===== config.mk =====
export PLATFORM = asap7
export DESIGN_NAME = fetch_sequencer_flat
export DESIGN_NICKNAME = d
export VERILOG_FILES = /design/src/rtl/fetch_sequencer_if.sv /design/src/rtl/fetch_sequencer.sv /design/src/flat_wrapper.sv
export SDC_FILE = /design/constraint.sdc
export NUM_CORES = 1
export LEC_CHECK = 0
export ABC_AREA = 1
export BUFFER_PORTS_ARGS = -buffer_cell BUFx2_ASAP7_75t_R
export CORE_MARGIN = 2
export CORE_UTILIZATION = 53
export CORNER = TC
export CTS_BUF_LIST = BUFx16f_ASAP7_75t_R
export CTS_CLUSTER_DIAMETER = 10
export DETAILED_ROUTE_END_ITERATION = 8
export HOLD_SLACK_MARGIN = 6.0
export PLACE_DENSITY_LB_ADDON = 0.1
export SYNTH_ARGS = -nofsm -noshare
export SYNTH_HDL_FRONTEND = slang
export SYNTH_SLANG_ARGS = --single-unit

===== constraint.sdc =====
# times in ps, capacitances in fF
create_clock -name clk -period 460 [get_ports clk]
set_input_delay 23 -clock clk [delete_from_list [all_inputs] [get_ports clk]]
set_output_delay 23 -clock clk [all_outputs]
set_load 0.5 [all_outputs]

===== src/rtl/fetch_sequencer_if.sv =====
// Fetch-side bus bundle: instruction memory request/ack and the valid/ready
// handoff of fetched words to decode.
interface fetch_sequencer_if;
    logic        imem_req;
    logic [31:0] imem_addr;
    logic        imem_ack;
    logic [31:0] imem_rdata;
    logic [31:0] ir_out;
    logic [31:0] ir_pc;
    logic        ir_valid;
    logic        ir_ready;

    modport master (
        output imem_req,
        output imem_addr,
        input  imem_ack,
        input  imem_rdata,
        output ir_out,
        output ir_pc,
        output ir_valid,
        input  ir_ready
    );

    modport slave (
        input  imem_req,
        input  imem_addr,
        output imem_ack,
        output imem_rdata,
        input  ir_out,
        input  ir_pc,
        input  ir_valid,
        output ir_ready
    );
endinterface


===== src/rtl/fetch_sequencer.sv =====
// Instruction-fetch controller: steers the PC register, runs the imem
// handshake, hands words to decode and arbitrates PC redirects.
//
// state   | meaning
// FETCH   | request outstanding at pc_cur, waiting for imem_ack
// HOLD    | fetched word presented to decode, waiting for ir_ready
// HALTED  | no fetching until halt drops or an interrupt is accepted
module fetch_sequencer (
    input  logic                     clk,
    input  logic                     rst,
    fetch_sequencer_if.master        bus,
    input  logic [31:0]              pc_cur,
    output logic                     pc_ld,
    output logic                     pc_inc,
    output logic [31:0]              pc_in,
    input  logic                     br_take,
    input  logic [31:0]              br_target,
    input  logic                     jmp_take,
    input  logic [31:0]              jmp_target,
    input  logic                     int_req,
    input  logic                     eret,
    input  logic                     halt,
    output logic                     int_ack,
    output logic [31:0]              epc,
    output logic                     int_en
);
    localparam logic [31:0] INT_VEC   = 32'h0000_0200;

    localparam logic [1:0]  ST_FETCH  = 2'd0;
    localparam logic [1:0]  ST_HOLD   = 2'd1;
    localparam logic [1:0]  ST_HALTED = 2'd2;

    logic [1:0] state;
    logic       active;
    logic       int_take;
    logic       eret_take;
    logic       jmp_sel;
    logic       br_sel;
    logic       redirect;
    logic       ack_seen;
    logic       xfer;

    // Only the interrupt may redirect out of HALTED; reset masks everything.
    always_comb begin
        active    = !rst && (state != ST_HALTED);
        int_take  = !rst && int_req && int_en;
        eret_take = active && eret && !int_take;
        jmp_sel   = active && jmp_take && !int_take && !eret;
        br_sel    = active && br_take && !int_take && !eret && !jmp_take;
        redirect  = int_take || eret_take || jmp_sel || br_sel;
        ack_seen  = bus.imem_req && bus.imem_ack;
        xfer      = (state == ST_HOLD) && bus.ir_valid && bus.ir_ready && !redirect;
    end

    always_comb begin
        pc_ld  = redirect;
        pc_inc = ack_seen && !redirect;
        pc_in  = 32'h0;
        if (int_take)       pc_in = INT_VEC;
        else if (eret_take) pc_in = epc;
        else if (jmp_sel)   pc_in = jmp_target;
        else if (br_sel)    pc_in = br_target;
    end

    assign bus.imem_req  = !rst && (state == ST_FETCH);
    assign bus.imem_addr = pc_cur;

    always_ff @(posedge clk) begin
        if (rst) begin
            state        <= ST_FETCH;
            bus.ir_out   <= 32'h0;
            bus.ir_pc    <= 32'h0;
            bus.ir_valid <= 1'b0;
            epc          <= 32'h0;
            int_ack      <= 1'b0;
            int_en       <= 1'b1;
        end else begin
            int_ack <= int_take;
            if (int_take) begin
                epc    <= (state == ST_HOLD) ? bus.ir_pc : pc_cur;
                int_en <= 1'b0;
            end else if (eret_take) begin
                int_en <= 1'b1;
            end

            // A redirect squashes whatever word is in flight or held.
            if (redirect) begin
                state        <= ST_FETCH;
                bus.ir_valid <= 1'b0;
            end else begin
                case (state)
                    ST_FETCH: begin
                        if (ack_seen) begin
                            bus.ir_out   <= bus.imem_rdata;
                            bus.ir_pc    <= pc_cur;
                            bus.ir_valid <= 1'b1;
                            state        <= ST_HOLD;
                        end else if (halt) begin
                            state <= ST_HALTED;
                        end
                    end
                    ST_HOLD: begin
                        if (xfer) begin
                            bus.ir_valid <= 1'b0;
                            state        <= ST_FETCH;
                        end
                    end
                    ST_HALTED: begin
                        if (!halt) state <= ST_FETCH;
                    end
                    default: state <= ST_FETCH;
                endcase
            end
        end
    end
endmodule

===== src/flat_wrapper.sv =====
// flat-port wrapper written by rule: the top's interface ports become plain ports
module fetch_sequencer_flat 
  (clk, rst, pc_cur, pc_ld, pc_inc, pc_in, br_take, br_target, jmp_take, jmp_target, int_req, eret, halt, int_ack, epc, int_en, bus_imem_req, bus_imem_addr, bus_imem_ack, bus_imem_rdata, bus_ir_out, bus_ir_pc, bus_ir_valid, bus_ir_ready);
  fetch_sequencer_if bus_i ();
  input  logic clk;
  input  logic rst;
  input  logic [31:0] pc_cur;
  output logic pc_ld;
  output logic pc_inc;
  output logic [31:0] pc_in;
  input  logic br_take;
  input  logic [31:0] br_target;
  input  logic jmp_take;
  input  logic [31:0] jmp_target;
  input  logic int_req;
  input  logic eret;
  input  logic halt;
  output logic int_ack;
  output logic [31:0] epc;
  output logic int_en;
  output wire logic [$bits(bus_i.imem_req)-1:0] bus_imem_req;
  output wire logic [$bits(bus_i.imem_addr)-1:0] bus_imem_addr;
  input wire logic [$bits(bus_i.imem_ack)-1:0] bus_imem_ack;
  input wire logic [$bits(bus_i.imem_rdata)-1:0] bus_imem_rdata;
  output wire logic [$bits(bus_i.ir_out)-1:0] bus_ir_out;
  output wire logic [$bits(bus_i.ir_pc)-1:0] bus_ir_pc;
  output wire logic [$bits(bus_i.ir_valid)-1:0] bus_ir_valid;
  input wire logic [$bits(bus_i.ir_ready)-1:0] bus_ir_ready;
  assign bus_imem_req = bus_i.imem_req;
  assign bus_imem_addr = bus_i.imem_addr;
  assign bus_i.imem_ack = bus_imem_ack;
  assign bus_i.imem_rdata = bus_imem_rdata;
  assign bus_ir_out = bus_i.ir_out;
  assign bus_ir_pc = bus_i.ir_pc;
  assign bus_ir_valid = bus_i.ir_valid;
  assign bus_i.ir_ready = bus_ir_ready;
  fetch_sequencer u_core (.clk(clk), .rst(rst), .bus(bus_i), .pc_cur(pc_cur), .pc_ld(pc_ld), .pc_inc(pc_inc), .pc_in(pc_in), .br_take(br_take), .br_target(br_target), .jmp_take(jmp_take), .jmp_target(jmp_target), .int_req(int_req), .eret(eret), .halt(halt), .int_ack(int_ack), .epc(epc), .int_en(int_en));
endmodule

===== asap7_excerpts/config.mk =====
# Some lines of asap7/config.mk
# The design's config.mk overrides what is set with ?=.
export DONT_USE_CELLS          = *x1p*_ASAP7* *xp*_ASAP7*
export DONT_USE_CELLS          += SDF* ICG*
export IO_PLACER_H             ?= M4
export IO_PLACER_V             ?= M5
export MIN_ROUTING_LAYER       ?= M2
export MIN_CLK_ROUTING_LAYER   ?= M4
export MAX_ROUTING_LAYER       ?= M7

===== asap7_excerpts/tech.lef =====
# Some lines of asap7/lef/asap7_tech_1x_201209.lef
LAYER M1
  TYPE ROUTING ;
  DIRECTION VERTICAL ;
  PITCH 0.036 ;
  WIDTH 0.018 ;
END M1
LAYER M2
  TYPE ROUTING ;
  DIRECTION HORIZONTAL ;
  WIDTH 0.018 ;
  PITCH 0.045 0.036 ;
END M2
LAYER M3
  TYPE ROUTING ;
  DIRECTION VERTICAL ;
  PITCH 0.036 ;
  WIDTH 0.018 ;
END M3
LAYER M4
  TYPE ROUTING ;
  DIRECTION HORIZONTAL ;
  PITCH 0.048 ;
  WIDTH 0.024 ;
END M4
LAYER M5
  TYPE ROUTING ;
  DIRECTION VERTICAL ;
  PITCH 0.048 ;
  WIDTH 0.024 ;
END M5
LAYER M6
  TYPE ROUTING ;
  DIRECTION HORIZONTAL ;
  PITCH 0.064 ;
  WIDTH 0.032 ;
END M6
LAYER M7
  TYPE ROUTING ;
  DIRECTION VERTICAL ;
  PITCH 0.064 ;
  WIDTH 0.032 ;
  TYPE ROUTING ;
  DIRECTION VERTICAL ;
END M7
# Some lines of asap7/lef/asap7sc7p5t_28_R_1x_220121a.lef
SITE asap7sc7p5t
  CLASS CORE ;
  SIZE 0.054 BY 0.270 ;
END asap7sc7p5t

===== asap7_excerpts/setRC.tcl =====
# Some lines of asap7/setRC.tcl
# kohm/um and fF/um, for estimates until the routed wires are extracted.
set_layer_rc -layer M2 -resistance 4.62311E-02 -capacitance 1.84542E-01
set_layer_rc -layer M3 -resistance 3.63251E-02 -capacitance 1.53955E-01
set_layer_rc -layer M4 -resistance 2.03083E-02 -capacitance 1.89434E-01
set_layer_rc -layer M5 -resistance 1.93005E-02 -capacitance 1.71593E-01
set_layer_rc -layer M6 -resistance 1.18619E-02 -capacitance 1.76146E-01
set_layer_rc -layer M7 -resistance 1.25311E-02 -capacitance 1.47030E-01
set_wire_rc -signal -resistance 3.23151E-02 -capacitance 1.73323E-01
set_wire_rc -clock -resistance 5.13971E-02 -capacitance 1.44549E-01

===== asap7_excerpts/cells.lib =====
/* An excerpt, not the whole library; the values are those that the flow read. It holds, for a
   selection of cell families, the type with the most total area after synthesis of the first run.
   Some cells of the worst setup path after synthesis of the first run are included. Some of that
   path's arcs have their delay table, with only the index points near the path's slews and loads.
   The other tables are samples, cut to their first index points. Units and nominal conditions, the
   same in each file, are given once. Everything else is left out. */
/* asap7/lib/NLDM/asap7sc7p5t_AO_RVT_TT_nldm_211120.lib.gz */
library (asap7sc7p5t_AO_RVT_TT_nldm_211120) {
  delay_model : table_lookup;
  capacitive_load_unit (1,ff);
  leakage_power_unit : "1pW";
  time_unit : "1ps";
  voltage_unit : "1V";
  nom_temperature : 25;
  nom_voltage : 0.7;
  operating_conditions (PVT_0P7V_25C) {
    process : 1;
    temperature : 25;
    voltage : 0.7;
  }
  lu_table_template (delay_template_7x7_x1) {
    variable_1 : input_net_transition;
    variable_2 : total_output_net_capacitance;
  }
  power_lut_template (power_template_7x7_x1) {
    variable_1 : input_transition_time;
    variable_2 : total_output_net_capacitance;
  }
  cell (AOI21x1_ASAP7_75t_R) {
    area : 0.11664;
    leakage_power () {
      value : 126.959;
    }
    pin (Y) {
      direction : output;
      function : "(!A1 * !B) + (!A2 * !B)";
      max_capacitance : 23.04;
      timing () {
        related_pin : "A2";
        timing_sense : negative_unate;
        timing_type : combinational;
        cell_rise (delay_template_7x7_x1) {
          index_1 ("20, 40");
          index_2 ("0.36, 0.72");
          values ( \
            "12.4691, 14.1163", \
            "15.6743, 17.6764" \
          );
        }
      }
      internal_power () {
        related_pin : "B";
        when : "(!A1 * !A2)";
        rise_power (power_template_7x7_x1) {
          index_1 ("5, 10, 20");
          index_2 ("0.36, 0.72");
          values ( \
            "0.253657, 0.257604", \
            "0.247912, 0.252821", \
            "0.24765, 0.247589" \
          );
        }
      }
    }
    pin (A1) {
      direction : input;
      capacitance : 1.11252;
    }
    pin (A2) {
      direction : input;
      capacitance : 0.963289;
    }
    pin (B) {
      direction : input;
      capacitance : 1.13437;
    }
  }
}
/* asap7/lib/NLDM/asap7sc7p5t_INVBUF_RVT_TT_nldm_220122.lib.gz */
library (asap7sc7p5t_INVBUF_RVT_TT_nldm_211120) {
  lu_table_template (delay_template_7x7_x1) {
    variable_1 : input_net_transition;
    variable_2 : total_output_net_capacitance;
  }
  cell (BUFx12f_ASAP7_75t_R) {
    area : 0.26244;
    pin (Y) {
      direction : output;
      function : "A";
      max_capacitance : 368.64;
      timing () {
        related_pin : "A";
        timing_sense : positive_unate;
        timing_type : combinational;
        cell_fall (delay_template_7x7_x1) {
          index_1 ("10, 20, 40");
          index_2 ("5.76, 11.52, 23.04");
          values ( \
            "18.1214, 20.4883, 24.4453", \
            "21.6225, 23.9807, 27.9103", \
            "27.5888, 30.0249, 34.0631" \
          );
        }
      }
    }
    pin (A) {
      direction : input;
      capacitance : 2.34288;
    }
  }
  cell (BUFx3_ASAP7_75t_R) {
    area : 0.08748;
    pin (Y) {
      direction : output;
      function : "A";
      max_capacitance : 92.16;
      timing () {
        related_pin : "A";
        timing_sense : positive_unate;
        timing_type : combinational;
        cell_fall (delay_template_7x7_x1) {
          index_1 ("10, 20, 40");
          index_2 ("5.76, 11.52");
          values ( \
            "24.3236, 30.9962", \
            "27.9728, 34.4761", \
            "34.4179, 41.1153" \
          );
        }
      }
    }
    pin (A) {
      direction : input;
      capacitance : 0.62959;
    }
  }
  cell (INVx1_ASAP7_75t_R) {
    area : 0.04374;
    leakage_power () {
      value : 51.1588;
    }
    pin (Y) {
      direction : output;
      function : "!A";
      max_capacitance : 46.08;
    }
    pin (A) {
      direction : input;
      capacitance : 0.619928;
    }
  }
}
/* asap7/lib/NLDM/asap7sc7p5t_OA_RVT_TT_nldm_211120.lib.gz */
library (asap7sc7p5t_OA_RVT_TT_nldm_211120) {
  cell (OAI21x1_ASAP7_75t_R) {
    area : 0.11664;
    leakage_power () {
      value : 140.085;
    }
    pin (Y) {
      direction : output;
      function : "(!A1 * !A2) + (!B)";
      max_capacitance : 46.08;
    }
    pin (A1) {
      direction : input;
      capacitance : 1.1124;
    }
    pin (A2) {
      direction : input;
      capacitance : 0.952497;
    }
    pin (B) {
      direction : input;
      capacitance : 1.25069;
    }
  }
}
/* asap7/lib/NLDM/asap7sc7p5t_SEQ_RVT_TT_nldm_220123.lib */
library (asap7sc7p5t_SEQ_RVT_TT_nldm_220123) {
  lu_table_template (delay_template_7x7) {
    variable_1 : input_net_transition;
    variable_2 : total_output_net_capacitance;
  }
  power_lut_template (passive_power_template_7x1) {
    variable_1 : input_transition_time;
  }
  cell (DFFHQNx1_ASAP7_75t_R) {
    area : 0.2916;
    leakage_power () {
      value : 229.737;
    }
    pin (QN) {
      direction : output;
      function : "IQN";
      max_capacitance : 46.08;
      timing () {
        related_pin : "CLK";
        timing_sense : non_unate;
        timing_type : rising_edge;
        cell_rise (delay_template_7x7) {
          index_1 ("5, 10");
          index_2 ("2.88, 5.76, 11.52");
          values ( \
            "59.6949, 73.0025, 96.6372", \
            "61.4278, 74.7336, 98.3684" \
          );
        }
      }
    }
    pin (CLK) {
      direction : input;
      capacitance : 0.474736;
      internal_power () {
        when : "(!D * !QN)";
        fall_power (passive_power_template_7x1) {
          index_1 ("5, 10, 20");
          values ( \
            "0.573837, 0.570405, 0.564506" \
          );
        }
      }
    }
    pin (D) {
      direction : input;
      capacitance : 0.558822;
    }
    ff (IQN,IQNN) {
      clocked_on : "CLK";
      next_state : "!D";
    }
  }
}
/* asap7/lib/NLDM/asap7sc7p5t_SIMPLE_RVT_TT_nldm_211120.lib.gz */
library (asap7sc7p5t_SIMPLE_RVT_TT_nldm_211120) {
  lu_table_template (delay_template_7x7_x1) {
    variable_1 : input_net_transition;
    variable_2 : total_output_net_capacitance;
  }
  cell (AND3x1_ASAP7_75t_R) {
    area : 0.08748;
    leakage_power () {
      value : 100.76;
    }
    pin (Y) {
      direction : output;
      function : "(A * B * C)";
      max_capacitance : 46.08;
    }
    pin (A) {
      direction : input;
      capacitance : 0.589755;
    }
    pin (B) {
      direction : input;
      capacitance : 0.553015;
    }
    pin (C) {
      direction : input;
      capacitance : 0.55229;
    }
  }
  cell (NAND2x2_ASAP7_75t_R) {
    area : 0.1458;
    pin (Y) {
      direction : output;
      function : "(!A) + (!B)";
      max_capacitance : 92.16;
      timing () {
        related_pin : "B";
        timing_sense : negative_unate;
        timing_type : combinational;
        cell_fall (delay_template_7x7_x1) {
          index_1 ("20, 40, 80");
          index_2 ("2.88, 5.76");
          values ( \
            "13.2746, 17.8812", \
            "17.0663, 23.338", \
            "21.5632, 30.1308" \
          );
        }
      }
    }
    pin (A) {
      direction : input;
      capacitance : 1.92205;
    }
    pin (B) {
      direction : input;
      capacitance : 2.03952;
    }
  }
  cell (NOR3x2_ASAP7_75t_R) {
    area : 0.2916;
    pin (Y) {
      direction : output;
      function : "(!A * !B * !C)";
      max_capacitance : 92.16;
      timing () {
        related_pin : "B";
        timing_sense : negative_unate;
        timing_type : combinational;
        cell_fall (delay_template_7x7_x1) {
          index_1 ("20, 40, 80");
          index_2 ("5.76, 11.52");
          values ( \
            "23.1559, 32.7331", \
            "30.0652, 39.98", \
            "40.3157, 53.0198" \
          );
        }
      }
    }
    pin (A) {
      direction : input;
      capacitance : 2.66285;
    }
    pin (B) {
      direction : input;
      capacitance : 2.60414;
    }
    pin (C) {
      direction : input;
      capacitance : 2.40228;
    }
  }
}

After elaboration in Yosys (flattened, before gate mapping):

Index checks and enable logic that the tools add are counted.

* mux-type cells: 15
* equal/unequal tests: 7
* reduce and logical (&&, ||, !) cells: 33
* order comparisons: 0
* bitwise gates (word level): 1
* $add $sub $neg: 0
* shift-type cells: 0
* divide/modulo/power cells: 0
* multiply operators: 0

Operators with widths (number)
* $mux 32: 5
* $logic_and 1x1->1: 18
* $reduce_and 3->1: 3
* $mux 2: 4
* $pmux 2 s3: 1
* $logic_not 1->1: 5
* $mux 1: 4
* $ne 2x1->1 const B: 2
* $ne 2x2->1 const B: 2
* $reduce_bool 2->1: 2
* $logic_or 1x1->1: 3
* $ne 3x2->1 const B: 1
* $eq 2x1->1 const B: 1
* $eq 2x2->1 const B: 1
* $logic_not 2->1: 1
* $pmux 1 s2: 1
* $reduce_or 2->1: 1
* $not 1->1: 1

* output and inout bits: 166
* word-level logic and storage cells: 63
* bits in latches: 0
* bits in writable memories: 0
* input port bits: 137
* bits in read-only memories: 0
* bits in registers: 101
* memories: 0

Logic depth before layout (Yosys ltp):

Gate-level depths: netlist of the first run.

* depth in word-level cells: 12
* depth in mapped cells: 8
* gate-level depth less buffers: 7

Worst setup path before layout of the first run:

Ideal clock, no wire load.

* path kind: register to register
* start: register u_core.int_en
* end: register u_core.bus.ir_pc[31] (netlist name)
* period minus slack after synthesis: 253.6 ps
* arrival: 232.7 ps
* slack: 206.4 ps
* cell stages (with the launch flop): 7
* buffers on the path: 2
* data required time: 439.1 ps
* library setup time: 20.9 ps
* cell sequence: DFFHQNx1 > NOR3x2 > AOI21x1 > NAND2x2 > BUFx12f > BUFx3 > AOI21x1

* cells in the longest elaborated chain, start to end: 8
* elaborated cells on any way between the ends: 13
* classes of those cells: bitwise: 1; reduce/logical: 12

RTL lines
* from (decl): line fetch_sequencer.sv:25 `output logic int_en`
* from (signal assigned): line fetch_sequencer.sv:76 `int_en <= 1'b1;`
* from (signal assigned): line fetch_sequencer.sv:81 `int_en <= 1'b0;`
* from (signal assigned): line fetch_sequencer.sv:83 `int_en <= 1'b1;`
* $logic_and 1x1->1 (*): line fetch_sequencer.sv:46 `int_take = !rst && int_req && int_en;`
* $logic_not 1->1: line fetch_sequencer.sv:47, fetch_sequencer.sv:48, fetch_sequencer.sv:49
* $logic_and 1x1->1 (on tied branches): line fetch_sequencer.sv:47, fetch_sequencer.sv:48, fetch_sequencer.sv:49
* $logic_or 1x1->1 (tied with other cells): line fetch_sequencer.sv:50 `redirect = int_take || eret_take || jmp_sel || br_sel;`
* $logic_or 1x1->1 / $logic_and 1x1->1 (equally long branches): line fetch_sequencer.sv:50, fetch_sequencer.sv:49
* $logic_or 1x1->1 (*): line fetch_sequencer.sv:50
* $not 1->1 (no line) (*)
* $reduce_and 3->1 (no line) (*)

Mark *: on every way between the ends. The rest lies on a longest branch, timed or not.
A chain may end at the register's enable or synchronous reset.

Worst setup path after layout of the first run:

* start: register u_core.state[0]
* end: output port pc_in[9]

* cells in the longest elaborated chain, start to end: 10
* elaborated cells on any way between the ends: 15
* classes of those cells: eq/ne: 1; mux: 4; reduce/logical: 10

RTL lines
* from (decl): line fetch_sequencer.sv:33 `logic [1:0] state;`
* from (signal assigned): line fetch_sequencer.sv:70 `state <= ST_FETCH;`
* from (signal assigned): line fetch_sequencer.sv:88 `state <= ST_FETCH;`
* from (signal assigned): line fetch_sequencer.sv:97 `state <= ST_HOLD;`
* $ne 2x2->1 (*): line fetch_sequencer.sv:45 `active = !rst && (state != ST_HALTED);`
* $logic_and 1x1->1 (*): line fetch_sequencer.sv:45
* $logic_and 1x1->1 (4 in a row): line fetch_sequencer.sv:49 `br_sel = active && br_take && !int_take && !eret && !jmp_take;`
* $mux 32: line fetch_sequencer.sv:62 `else if (br_sel) pc_in = br_target;`
* $mux 32: line fetch_sequencer.sv:61 `else if (jmp_sel) pc_in = jmp_target;`
* $mux 32 (*): line fetch_sequencer.sv:60 `else if (eret_take) pc_in = epc;`
* $mux 32 (*): line fetch_sequencer.sv:59 `if (int_take) pc_in = INT_VEC;`
* to (decl): line flat_wrapper.sv:10 `output logic [31:0] pc_in;`

Marks and branches as above.

Cells and area after synthesis of the first run, for the excerpt's cell types:

Instances and area
* DFFHQNx1: number 101, total area 29.452 sq um
* AOI21x1: number 84, total area 9.798 sq um
* OAI21x1: number 83, total area 9.681 sq um
* AND3x1: number 97, total area 8.486 sq um
* INVx1: number 110, total area 4.811 sq um
* BUFx12f: number 6, total area 1.575 sq um
* BUFx3: number 15, total area 1.312 sq um
* NAND2x2: number 2, total area 0.292 sq um
* NOR3x2: number 1, total area 0.292 sq um
* types not in the excerpt (15): number 210, total area 18.138 sq um
* all cells: number 709, total area 83.835 sq um

Worst setup path after synthesis of the first run, arc by arc:

Ideal clock, no wire load.

* path kind: register to register
* clock arrival at the launching flip-flop: 0.0 ps

Arcs
* DFFHQNx1: pins CLK->QN, transitions rise->rise, slew at the input 0.0 ps, load 3.12 fF, cell delay 59.1 ps, output arrival 59.1 ps
* NOR3x2: pins B->Y, transitions rise->fall, slew at the input 39.1 ps, load 10.61 fF, cell delay 38.1 ps, output arrival 97.2 ps
* AOI21x1: pins B->Y, transitions fall->rise, slew at the input 47.4 ps, load 5.16 fF, cell delay 41.4 ps, output arrival 138.5 ps
* NAND2x2: pins B->Y, transitions rise->fall, slew at the input 56.6 ps, load 4.17 fF, cell delay 22.2 ps, output arrival 160.7 ps
* BUFx12f: pins A->Y, transitions fall->fall, slew at the input 26.7 ps, load 14.85 fF, cell delay 27.1 ps, output arrival 187.9 ps
* BUFx3: pins A->Y, transitions fall->fall, slew at the input 14.7 ps, load 9.62 fF, cell delay 30.5 ps, output arrival 218.3 ps
* AOI21x1: pins A2->Y, transitions fall->rise, slew at the input 25.9 ps, load 0.56 fF, cell delay 14.4 ps, output arrival 232.7 ps

* arrival: 232.7 ps
* data required time: 439.1 ps
* slack: 206.4 ps

==> flow_summary.ini, run 1 <==
[final_layout]
syn_to_final_growth_pct = 31.0
finalNetCount = 1146
diodes = 0
drive_gt1_share_pct = 41.9

[clock_network]
cts_tree = done
cts_made_buffers = 9
cts_max_level = 3
cts_root_buf = BUFx16f
clk_latency_ps = 48
clkSlewWorstSetupHoldPaths_ps = 13
cts_resized = 0
clock_path_buffers = 2
clkSinkCount = 101

[setup_path]
crit_path_max_fanout = 65
worst_setup_path_start_kind = register
r2r_cells = 6
path_delay_family = buffers and inverters
r2r_start = u_core.state[0]
crit_type = register to output port
critPathCapture = pc_in[9]
timing.rr.end = u_core.bus.ir_out[6]
crit_buf_inv = 3
critPathSlowestCell = DFFHQNx1
cp.arrival_ps = 354
max_stage_delay_ps = 67
crit_required_ps = 437
worstPathCellList = AOI21x1, INVx1, NOR2x1, BUFx3, AND3x1, OR2x2, BUFx2
r2r_slack_ps = 115
crit_cells = 7
critPathCaptureType = output port
critPathLaunch = u_core.state[0]

[route]
num_vias = 7347
ant_nets = 0
drt_iter0_drc = 155
finalWirelength_um = 2430
viasPerCell = 6.65
drc_errors = 0
firstDrtPassIters = 4
wl_per_cell_um = 2.20

[sta]
hold_violations = 0
fin_crit_sh_pct = 82.0
rsz0062_at_grt = no
report.final.slew_viol_count = 0
max_freq_mhz = 2650
worstMarginPinSlew_ps = 211
max_slew_margin_pct = 33.9
finalClockSkew_ps = 3.97
setup_violations = 0
period_needed_ps = 377
tns_ps = 0
timing.hold.ws_ps = 7.64

[placed_design]
gp_congestion = 0.576
io_buffer_count = 302
dpl.hpwl_um = 1930

[status]
status = complete, no violations

[synth]
syn_nets = 846
synth_area_leader_cell = DFFHQNx1
yosysUniqueCellTypes = 24
async_reset_ff_share_pct = 0
yosys_warnings = 1
avgSynthCellArea_um2 = 0.118
synthFlopType = DFFHQNx1
yosysTopAreaCellShare_pct = 35.1
syn-cell-area_um2 = 83.8
ys_seq_area_share_pct = 35.1
yosys-top-cells-area = DFFHQNx1 35%, AOI21x1 12%, OAI21x1 12%
synth_most_common_cell = INVx1
ys_top_cells_by_count = 110 x INVx1, 101 x DFFHQNx1, 97 x AND3x1
syn_inst = 709
ys_seq_elements = 101

[job]
maxCapViolCount = 0

[global_routing]
grt_max_degree = 84
gr-total-overflow = 0
grt_pass1_vias = 6791
grt_pass1_wl_um = 3710
grt_use_total_pct = 10.3

[hold_path]
hp-class = input port to register

[pwr]
power.density_nw_per_um2 = 6580
peakVddDrop_uv = 2670
p_leak_nw = 103

[floorplanning]
die_w_um = 16.6
coreArea_um2 = 152
die_h_um = 16.6
die_area_um2 = 275
io_pins = 303
start_util_pct = 55.3
rows = 45
cell families after synthesis:
family	share of synthesized area (%)
compound gates	28.7
buf+inv	15.6
flops	35.1
simple gates	20.5
layer usage:
layer,up-vias,global-route usage (%),routed length [um]
M4,162,6.08,338
M3,613,18.6,1030
M2,3688,22.4,921
M5,0,3.60,142
M6,0,0,0
M7,-,0,0
M1,2884,-,-
repair_timing:
item	in CTS	in global routing
hold endpoints to repair	64	0
setup buffers	0	0
hold buffers	64	0
worst min-delay path by stage:
stage | startpoint | slack [ps] | endpoint | depth (start not counted)
after CTS | halt | 7 | u_core.state[1] | 4
final | halt | 8 | u_core.state[1] | 4
after floorplan | bus_imem_rdata[0] | 29 | u_core.bus.ir_out[0] | 2
after detailed placement | bus_imem_rdata[14] | 50 | u_core.bus.ir_out[14] | 3
after global placement | bus_imem_rdata[9] | 49 | u_core.bus.ir_out[9] | 3
after global routing | halt | 9 | u_core.state[1] | 4
report_power, final:
group	leakage [nW]	internal, mW	switching (mW)
combinational	74.4	0.0748	0.0804
clock	5.96	0.167	0.103
sequential	22.5	0.286	0.0106
total	103	0.528	0.194
layout by cell type, fill, tap and decap left out, drive strengths merged:
cell type / instances
OR3: 31
INV: 118
NAND2: 21
AND4: 1
BUF: 385
OAI21: 83
AOI211: 1
AND2: 26
DFFHQN: 101
AOI21: 84
NOR3: 1
OA21: 1
AND3: 97
AO21: 48
AO221: 1
OR2: 1
NOR2: 14
area by class of cell:
| type | instances | area (um^2) |
|---|---|---|
| repair buffers | 374 | 27.6 |
| well taps | 90 | 2.62 |
| clock buffers | 11 | 3.53 |
| multi-input cells | 410 | 41.3 |
| clock inverters | 5 | 0.335 |
| inverters | 113 | 5.00 |
| fillers | 754 | 41.8 |
| flip-flops and latches | 101 | 29.5 |
through the flow:
step                power [mW]  utilization (%)  std cells  area [um^2]  setup WS, ps
finish                   0.722             72.4       1104          110          82.6
global placement         0.448             66.8       1024          101           101
detailed placement       0.450             66.8       1024          101          89.4
floorplan                0.398                -        709         83.8           206
CTS                      0.724             72.4       1104          110          91.4
global route             0.739             72.4       1104          110          70.4
sequential cells by signal, indices dropped and copies added (netlist names):
register / cells
u_core.bus.ir_out: 32
u_core.bus.ir_pc: 32
u_core.epc: 32
u_core.int_ack: 1
u_core.state: 2
u_core.int_en: 1
u_core.bus.ir_valid: 1
worst register-to-register path, stage delays in order, from the launching register on:
cell and delay (ps):
DFFHQNx1 67, AOI21x1 33, AOI21x1 42, NAND2x2 57
BUFx6f 61, OAI21x1 48, AOI21x1 20
Note: power is estimated with default switching activity, not from simulation.
==> inputs of run 2 (changes only) <==
--- a/config.mk
+++ b/config.mk
@@ -8,7 +8,7 @@
 export ABC_AREA = 1
 export BUFFER_PORTS_ARGS = -buffer_cell BUFx2_ASAP7_75t_R
 export CORE_MARGIN = 2
-export CORE_UTILIZATION = 53
+export CORE_UTILIZATION = 44
 export CORNER = TC
 export CTS_BUF_LIST = BUFx16f_ASAP7_75t_R
 export CTS_CLUSTER_DIAMETER = 10
==> constraint.sdc (replaced) <==
# times in ps, capacitances in fF
create_clock -name clk -period 340 [get_ports clk]
set_input_delay 17 -clock clk [delete_from_list [all_inputs] [get_ports clk]]
set_output_delay 17 -clock clk [all_outputs]
set_load 0.5 [all_outputs]
==> flow_summary.ini, run 2 (synthesis results as in run 1) <==
[floorplanning]
start_util_pct = 45.3
die_area_um2 = 317
die_h_um = 17.8
io_pins = 303
coreArea_um2 = 185
rows = 50
die_w_um = 17.8

[clock_network]
clkSlewWorstSetupHoldPaths_ps = 13
clkSinkCount = 101
cts_root_buf = BUFx16f
clk_latency_ps = 48
cts_max_level = 3
clock_path_buffers = 2
cts_made_buffers = 9
cts_tree = done

[setup_path]
r2r_cells = 6
critPathCaptureType = output port
crit_path_max_fanout = 33
crit_type = register to output port
cp.arrival_ps = 313
worst_setup_path_start_kind = register
r2r_slack_ps = 42
critPathCapture = pc_inc
crit_required_ps = 323
timing.rr.end = u_core.bus.ir_pc[23]
r2r_start = u_core.state[0]
critPathLaunch = u_core.state[1]

[final_layout]
finish.utilization_pct = 59.6
layout_common_cells = 369 x BUFx2, 112 x INVx1, 101 x DFFHQNx1
syn_to_final_growth_pct = 31.7
drive_gt1_share_pct = 42.3
diodes = 0
finalNetCount = 1156
reg_top3 = u_core.bus.ir_out (32), u_core.bus.ir_pc (32), u_core.epc (32)
final_common_cell = BUFx2

[status]
status = complete, no violations

[placed_design]
gp_congestion = 0.584
dpl.hpwl_um = 1990
io_buffer_count = 302

[global_routing]
grt_pass1_wl_um = 3760
grt_max_degree = 84
grt_use_total_pct = 9.10
gr-total-overflow = 0
grt_pass1_vias = 6857

[route]
wirelength_m2_um = 970
ant_nets = 0
num_vias = 7269
firstDrtPassIters = 3
viasPerCell = 6.47
wl_m4_um = 314
wl_m3_um = 1030
drc_errors = 0
drt_iter0_drc = 149
wl_per_cell_um = 2.20
finalWirelength_um = 2470

[hold_path]
hp-class = input port to register

[job]
maxCapViolCount = 0

[sta]
max_freq_mhz = 3030
fin_crit_sh_pct = 97.1
worstMarginPinSlew_ps = 206
rsz0062_at_grt = no
hold_violations = 0
tns_ps = 0
period_needed_ps = 330
report.final.slew_viol_count = 0
finalClockSkew_ps = 3.69
max_slew_margin_pct = 35.5
setup_violations = 0

[pwr]
power.density_nw_per_um2 = 8440
p_leak_nw = 103
peakVddDrop_uv = 3410
run 2: through the flow:
step           worst slack [ps]  cells  area [um^2]  power, mW  hold WS (ps)
5_1_grt                   0.597   1123          110      0.959          7.41
4_1_cts                    4.62   1121          110      0.936          6.41
2_1_floorplan              86.4    709         83.8      0.538          23.3
3_5_place_dp               47.2   1038          102      0.611          43.5
6_report                   9.94   1123          110      0.932          8.25
3_3_place_gp               51.6   1038          102      0.609          43.0
run 2: area by class of cell:
class                      instances  area, um^2
fill                             991        74.8
multi-input combinational        411        41.5
sequential                       101        29.5
timing repair buffer             383        28.4
inverter                         113        5.00
tap                              100        2.92
clock buffer                       9        2.89
clock inverter                     6       0.321
run 2: where the power goes:
| group | switching, mW | leakage, nW | total [mW] | internal [mW] |
|---|---|---|---|---|
| Combinational | 0.110 | 75.8 | 0.213 | 0.104 |
| Clock | 0.131 | 4.86 | 0.317 | 0.185 |
| Sequential | 0.0142 | 22.5 | 0.402 | 0.388 |
run 2: how the worst min path moves through the flow:
stage	startpoint	end	slack [ps]	cells past startpoint
finish	bus_imem_rdata[23]	u_core.bus.ir_out[23]	8	4
global route	bus_imem_rdata[18]	u_core.bus.ir_out[18]	7	4
CTS	bus_imem_rdata[25]	u_core.bus.ir_out[25]	6	4
detailed placement	bus_imem_rdata[13]	u_core.bus.ir_out[13]	44	3
global placement	bus_imem_rdata[3]	u_core.bus.ir_out[3]	43	3
floorplan	bus_imem_rdata[0]	u_core.bus.ir_out[0]	23	2
run 2: repair_timing:
action,CTS,global route
setup endpoints to repair,20,13
setup buffers,0,2
hold buffers,67,0
endpoints found under the hold margin,66,0
pin swaps,0,1
cloned,1,0
gates resized for setup,3,1
run 2: per-layer routing:
metal	track usage (%)	share of wire (%)	vias up
M1	-	-	2903
M2	20.2	39	3660
M3	16.1	42	562
M4	4.82	13	144
M5	3.74	5.9	0
M6	0	0	0
M7	0	0	-
run 2: worst max-delay path, cell delays in order (launching register included):
cell      delay (ps)
DFFHQNx1          54
BUFx3             39
AND4x2            58
NAND2x2           16
BUFx4f            46
INVx1             19
BUFx2             22
==> inputs of run 3 (changes only) <==
--- a/config.mk
+++ b/config.mk
@@ -8,7 +8,7 @@
 export ABC_AREA = 1
 export BUFFER_PORTS_ARGS = -buffer_cell BUFx2_ASAP7_75t_R
 export CORE_MARGIN = 2
-export CORE_UTILIZATION = 44
+export CORE_UTILIZATION = 53
 export CORNER = TC
 export CTS_BUF_LIST = BUFx16f_ASAP7_75t_R
 export CTS_CLUSTER_DIAMETER = 10
==> constraint.sdc (replaced) <==
# times in ps, capacitances in fF
create_clock -name clk -period 400 [get_ports clk]
set_input_delay 20 -clock clk [delete_from_list [all_inputs] [get_ports clk]]
set_output_delay 20 -clock clk [all_outputs]
set_load 0.5 [all_outputs]
==> flow_summary.ini, run 3 (synthesis results as in run 1) <==
[placed_design]
place_ws_ps = 94.7
place_inst = 1023
io_buffer_count = 302
dpl.hpwl_um = 1900
gp_congestion = 0.578

[setup_path]
cp.arrival_ps = 417
r2r_cells = 6
r2r_slack_ps = 18
crit_required_ps = 435
path_delay_family = simple AND/OR/NAND/NOR gates
worstPathCellList = BUFx3, AND4x1, NAND2x2, BUFx24, OAI21x1, AOI21x1
crit_buf_inv = 2
crit_cells = 6
critPathSlowestCell = AND4x1
critPathCaptureType = register
crit_type = register to register
worst_setup_path_start_kind = register
max_stage_delay_ps = 61
crit_path_max_fanout = 129

[clock_network]
clkSlewWorstSetupHoldPaths_ps = 12
cts_root_buf = BUFx16f
post-cts-setup-buffers = 0
cts_hold_buf = 65
cts_made_buffers = 9
cts_resized = 0
clock_path_buffers = 2
cts_max_level = 3
clkSinkCount = 101
clk_latency_ps = 49
cts_tree = done

[sta]
report.final.slew_viol_count = 0
fin_ws_ps = 17.7
worstMarginPinSlew_ps = 315
finalClockSkew_ps = 4.62
max_freq_mhz = 2620
setup_violations = 0
max_slew_margin_pct = 1.59
period_needed_ps = 382
hold_violations = 0
rsz0062_at_grt = no
tns_ps = 0
fin_crit_sh_pct = 95.6

[route]
wl_m4_um = 361
viasPerCell = 6.58
wl_m3_um = 1020
finalWirelength_um = 2420
wl_per_cell_um = 2.19
num_vias = 7259
firstDrtPassIters = 4
drc_errors = 0
wirelength_m2_um = 891
drt_iter0_drc = 247
ant_nets = 0

[pwr]
peakVddDrop_uv = 2930
power_mw = 0.794
p_leak_nw = 103
power.density_nw_per_um2 = 7250

[floorplanning]
die_w_um = 16.6
io_pins = 303
rows = 45
die_h_um = 16.6
start_util_pct = 55.3
die_area_um2 = 275
coreArea_um2 = 152

[final_layout]
reg_top3 = u_core.bus.ir_out (32), u_core.bus.ir_pc (32), u_core.epc (32)
finish.utilization_pct = 72.2
finalNetCount = 1146
final_cells = 1104
multi_input_area_um2 = 41.3
drive_gt1_share_pct = 41.8
diodes = 0
syn_to_final_growth_pct = 30.6
fill_cells = 798
ff_latch_area_um2 = 29.5
layout_common_cells = 367 x BUFx2, 111 x INVx1, 101 x DFFHQNx1
final_common_cell = BUFx2

[global_routing]
grt_max_degree = 130
grt_pass1_vias = 6718
grt_use_total_pct = 10.3
grt_pass1_wl_um = 3670
gr-total-overflow = 0

[status]
status = complete, no violations

[hold_path]
hp-class = input port to register
hold_depth = 4

[job]
maxCapViolCount = 0
## run 3: cell types whose count changed in the layout (fill, tap and decap cells not counted), sizes merged
cell / change
BUF: -9
INV: +1
NOR2: -1
## run 3: path summary, 6_finish.rpt
path,start,to
setup / recovery,u_core.state[1],u_core.bus.ir_out[31]
hold / removal,halt,u_core.state[1]
setup reg to reg,u_core.state[1],u_core.bus.ir_out[31]
hold reg to reg,u_core.bus.ir_out[26],u_core.bus.ir_out[26]
## run 3: final cells by class
class,instances,area share (%)
clock buffer,9,2.64
clock inverter,7,0.373
inverter,113,4.57
multi-input combinational,410,37.7
sequential,101,26.9
tap,90,2.40
timing repair buffer,374,25.4
## run 3: tightest hold or removal path, cell delays in order
cell and delay, ps:
BUFx2 15, INVx1 9, AOI211x1 9, AND3x1 14
## run 3: power breakdown
| part | internal (mW) | total (mW) | switching (mW) |
|---|---|---|---|
| registers | 0.330 | 0.342 | 0.0120 |
| clock network | 0.159 | 0.272 | 0.113 |
| logic | 0.0883 | 0.181 | 0.0926 |
## run 3: stage by stage
step | area [um^2] | hold WS, ps
after floorplan | 83.8 | 26.3
final | 109 | 6.95
after global routing | 109 | 7.04
after global placement | 101 | 45.9
after detailed placement | 101 | 46.6
after CTS | 109 | 6.11
## run 3: routing by layer
layer	up-vias	GRT usage [%]	share of wire [%]
M7	-	0	0
M6	0	0	0
M5	0	4.01	6.2
M4	152	6.29	15
M3	630	18.3	42
M2	3593	21.9	37
M1	2884	-	-
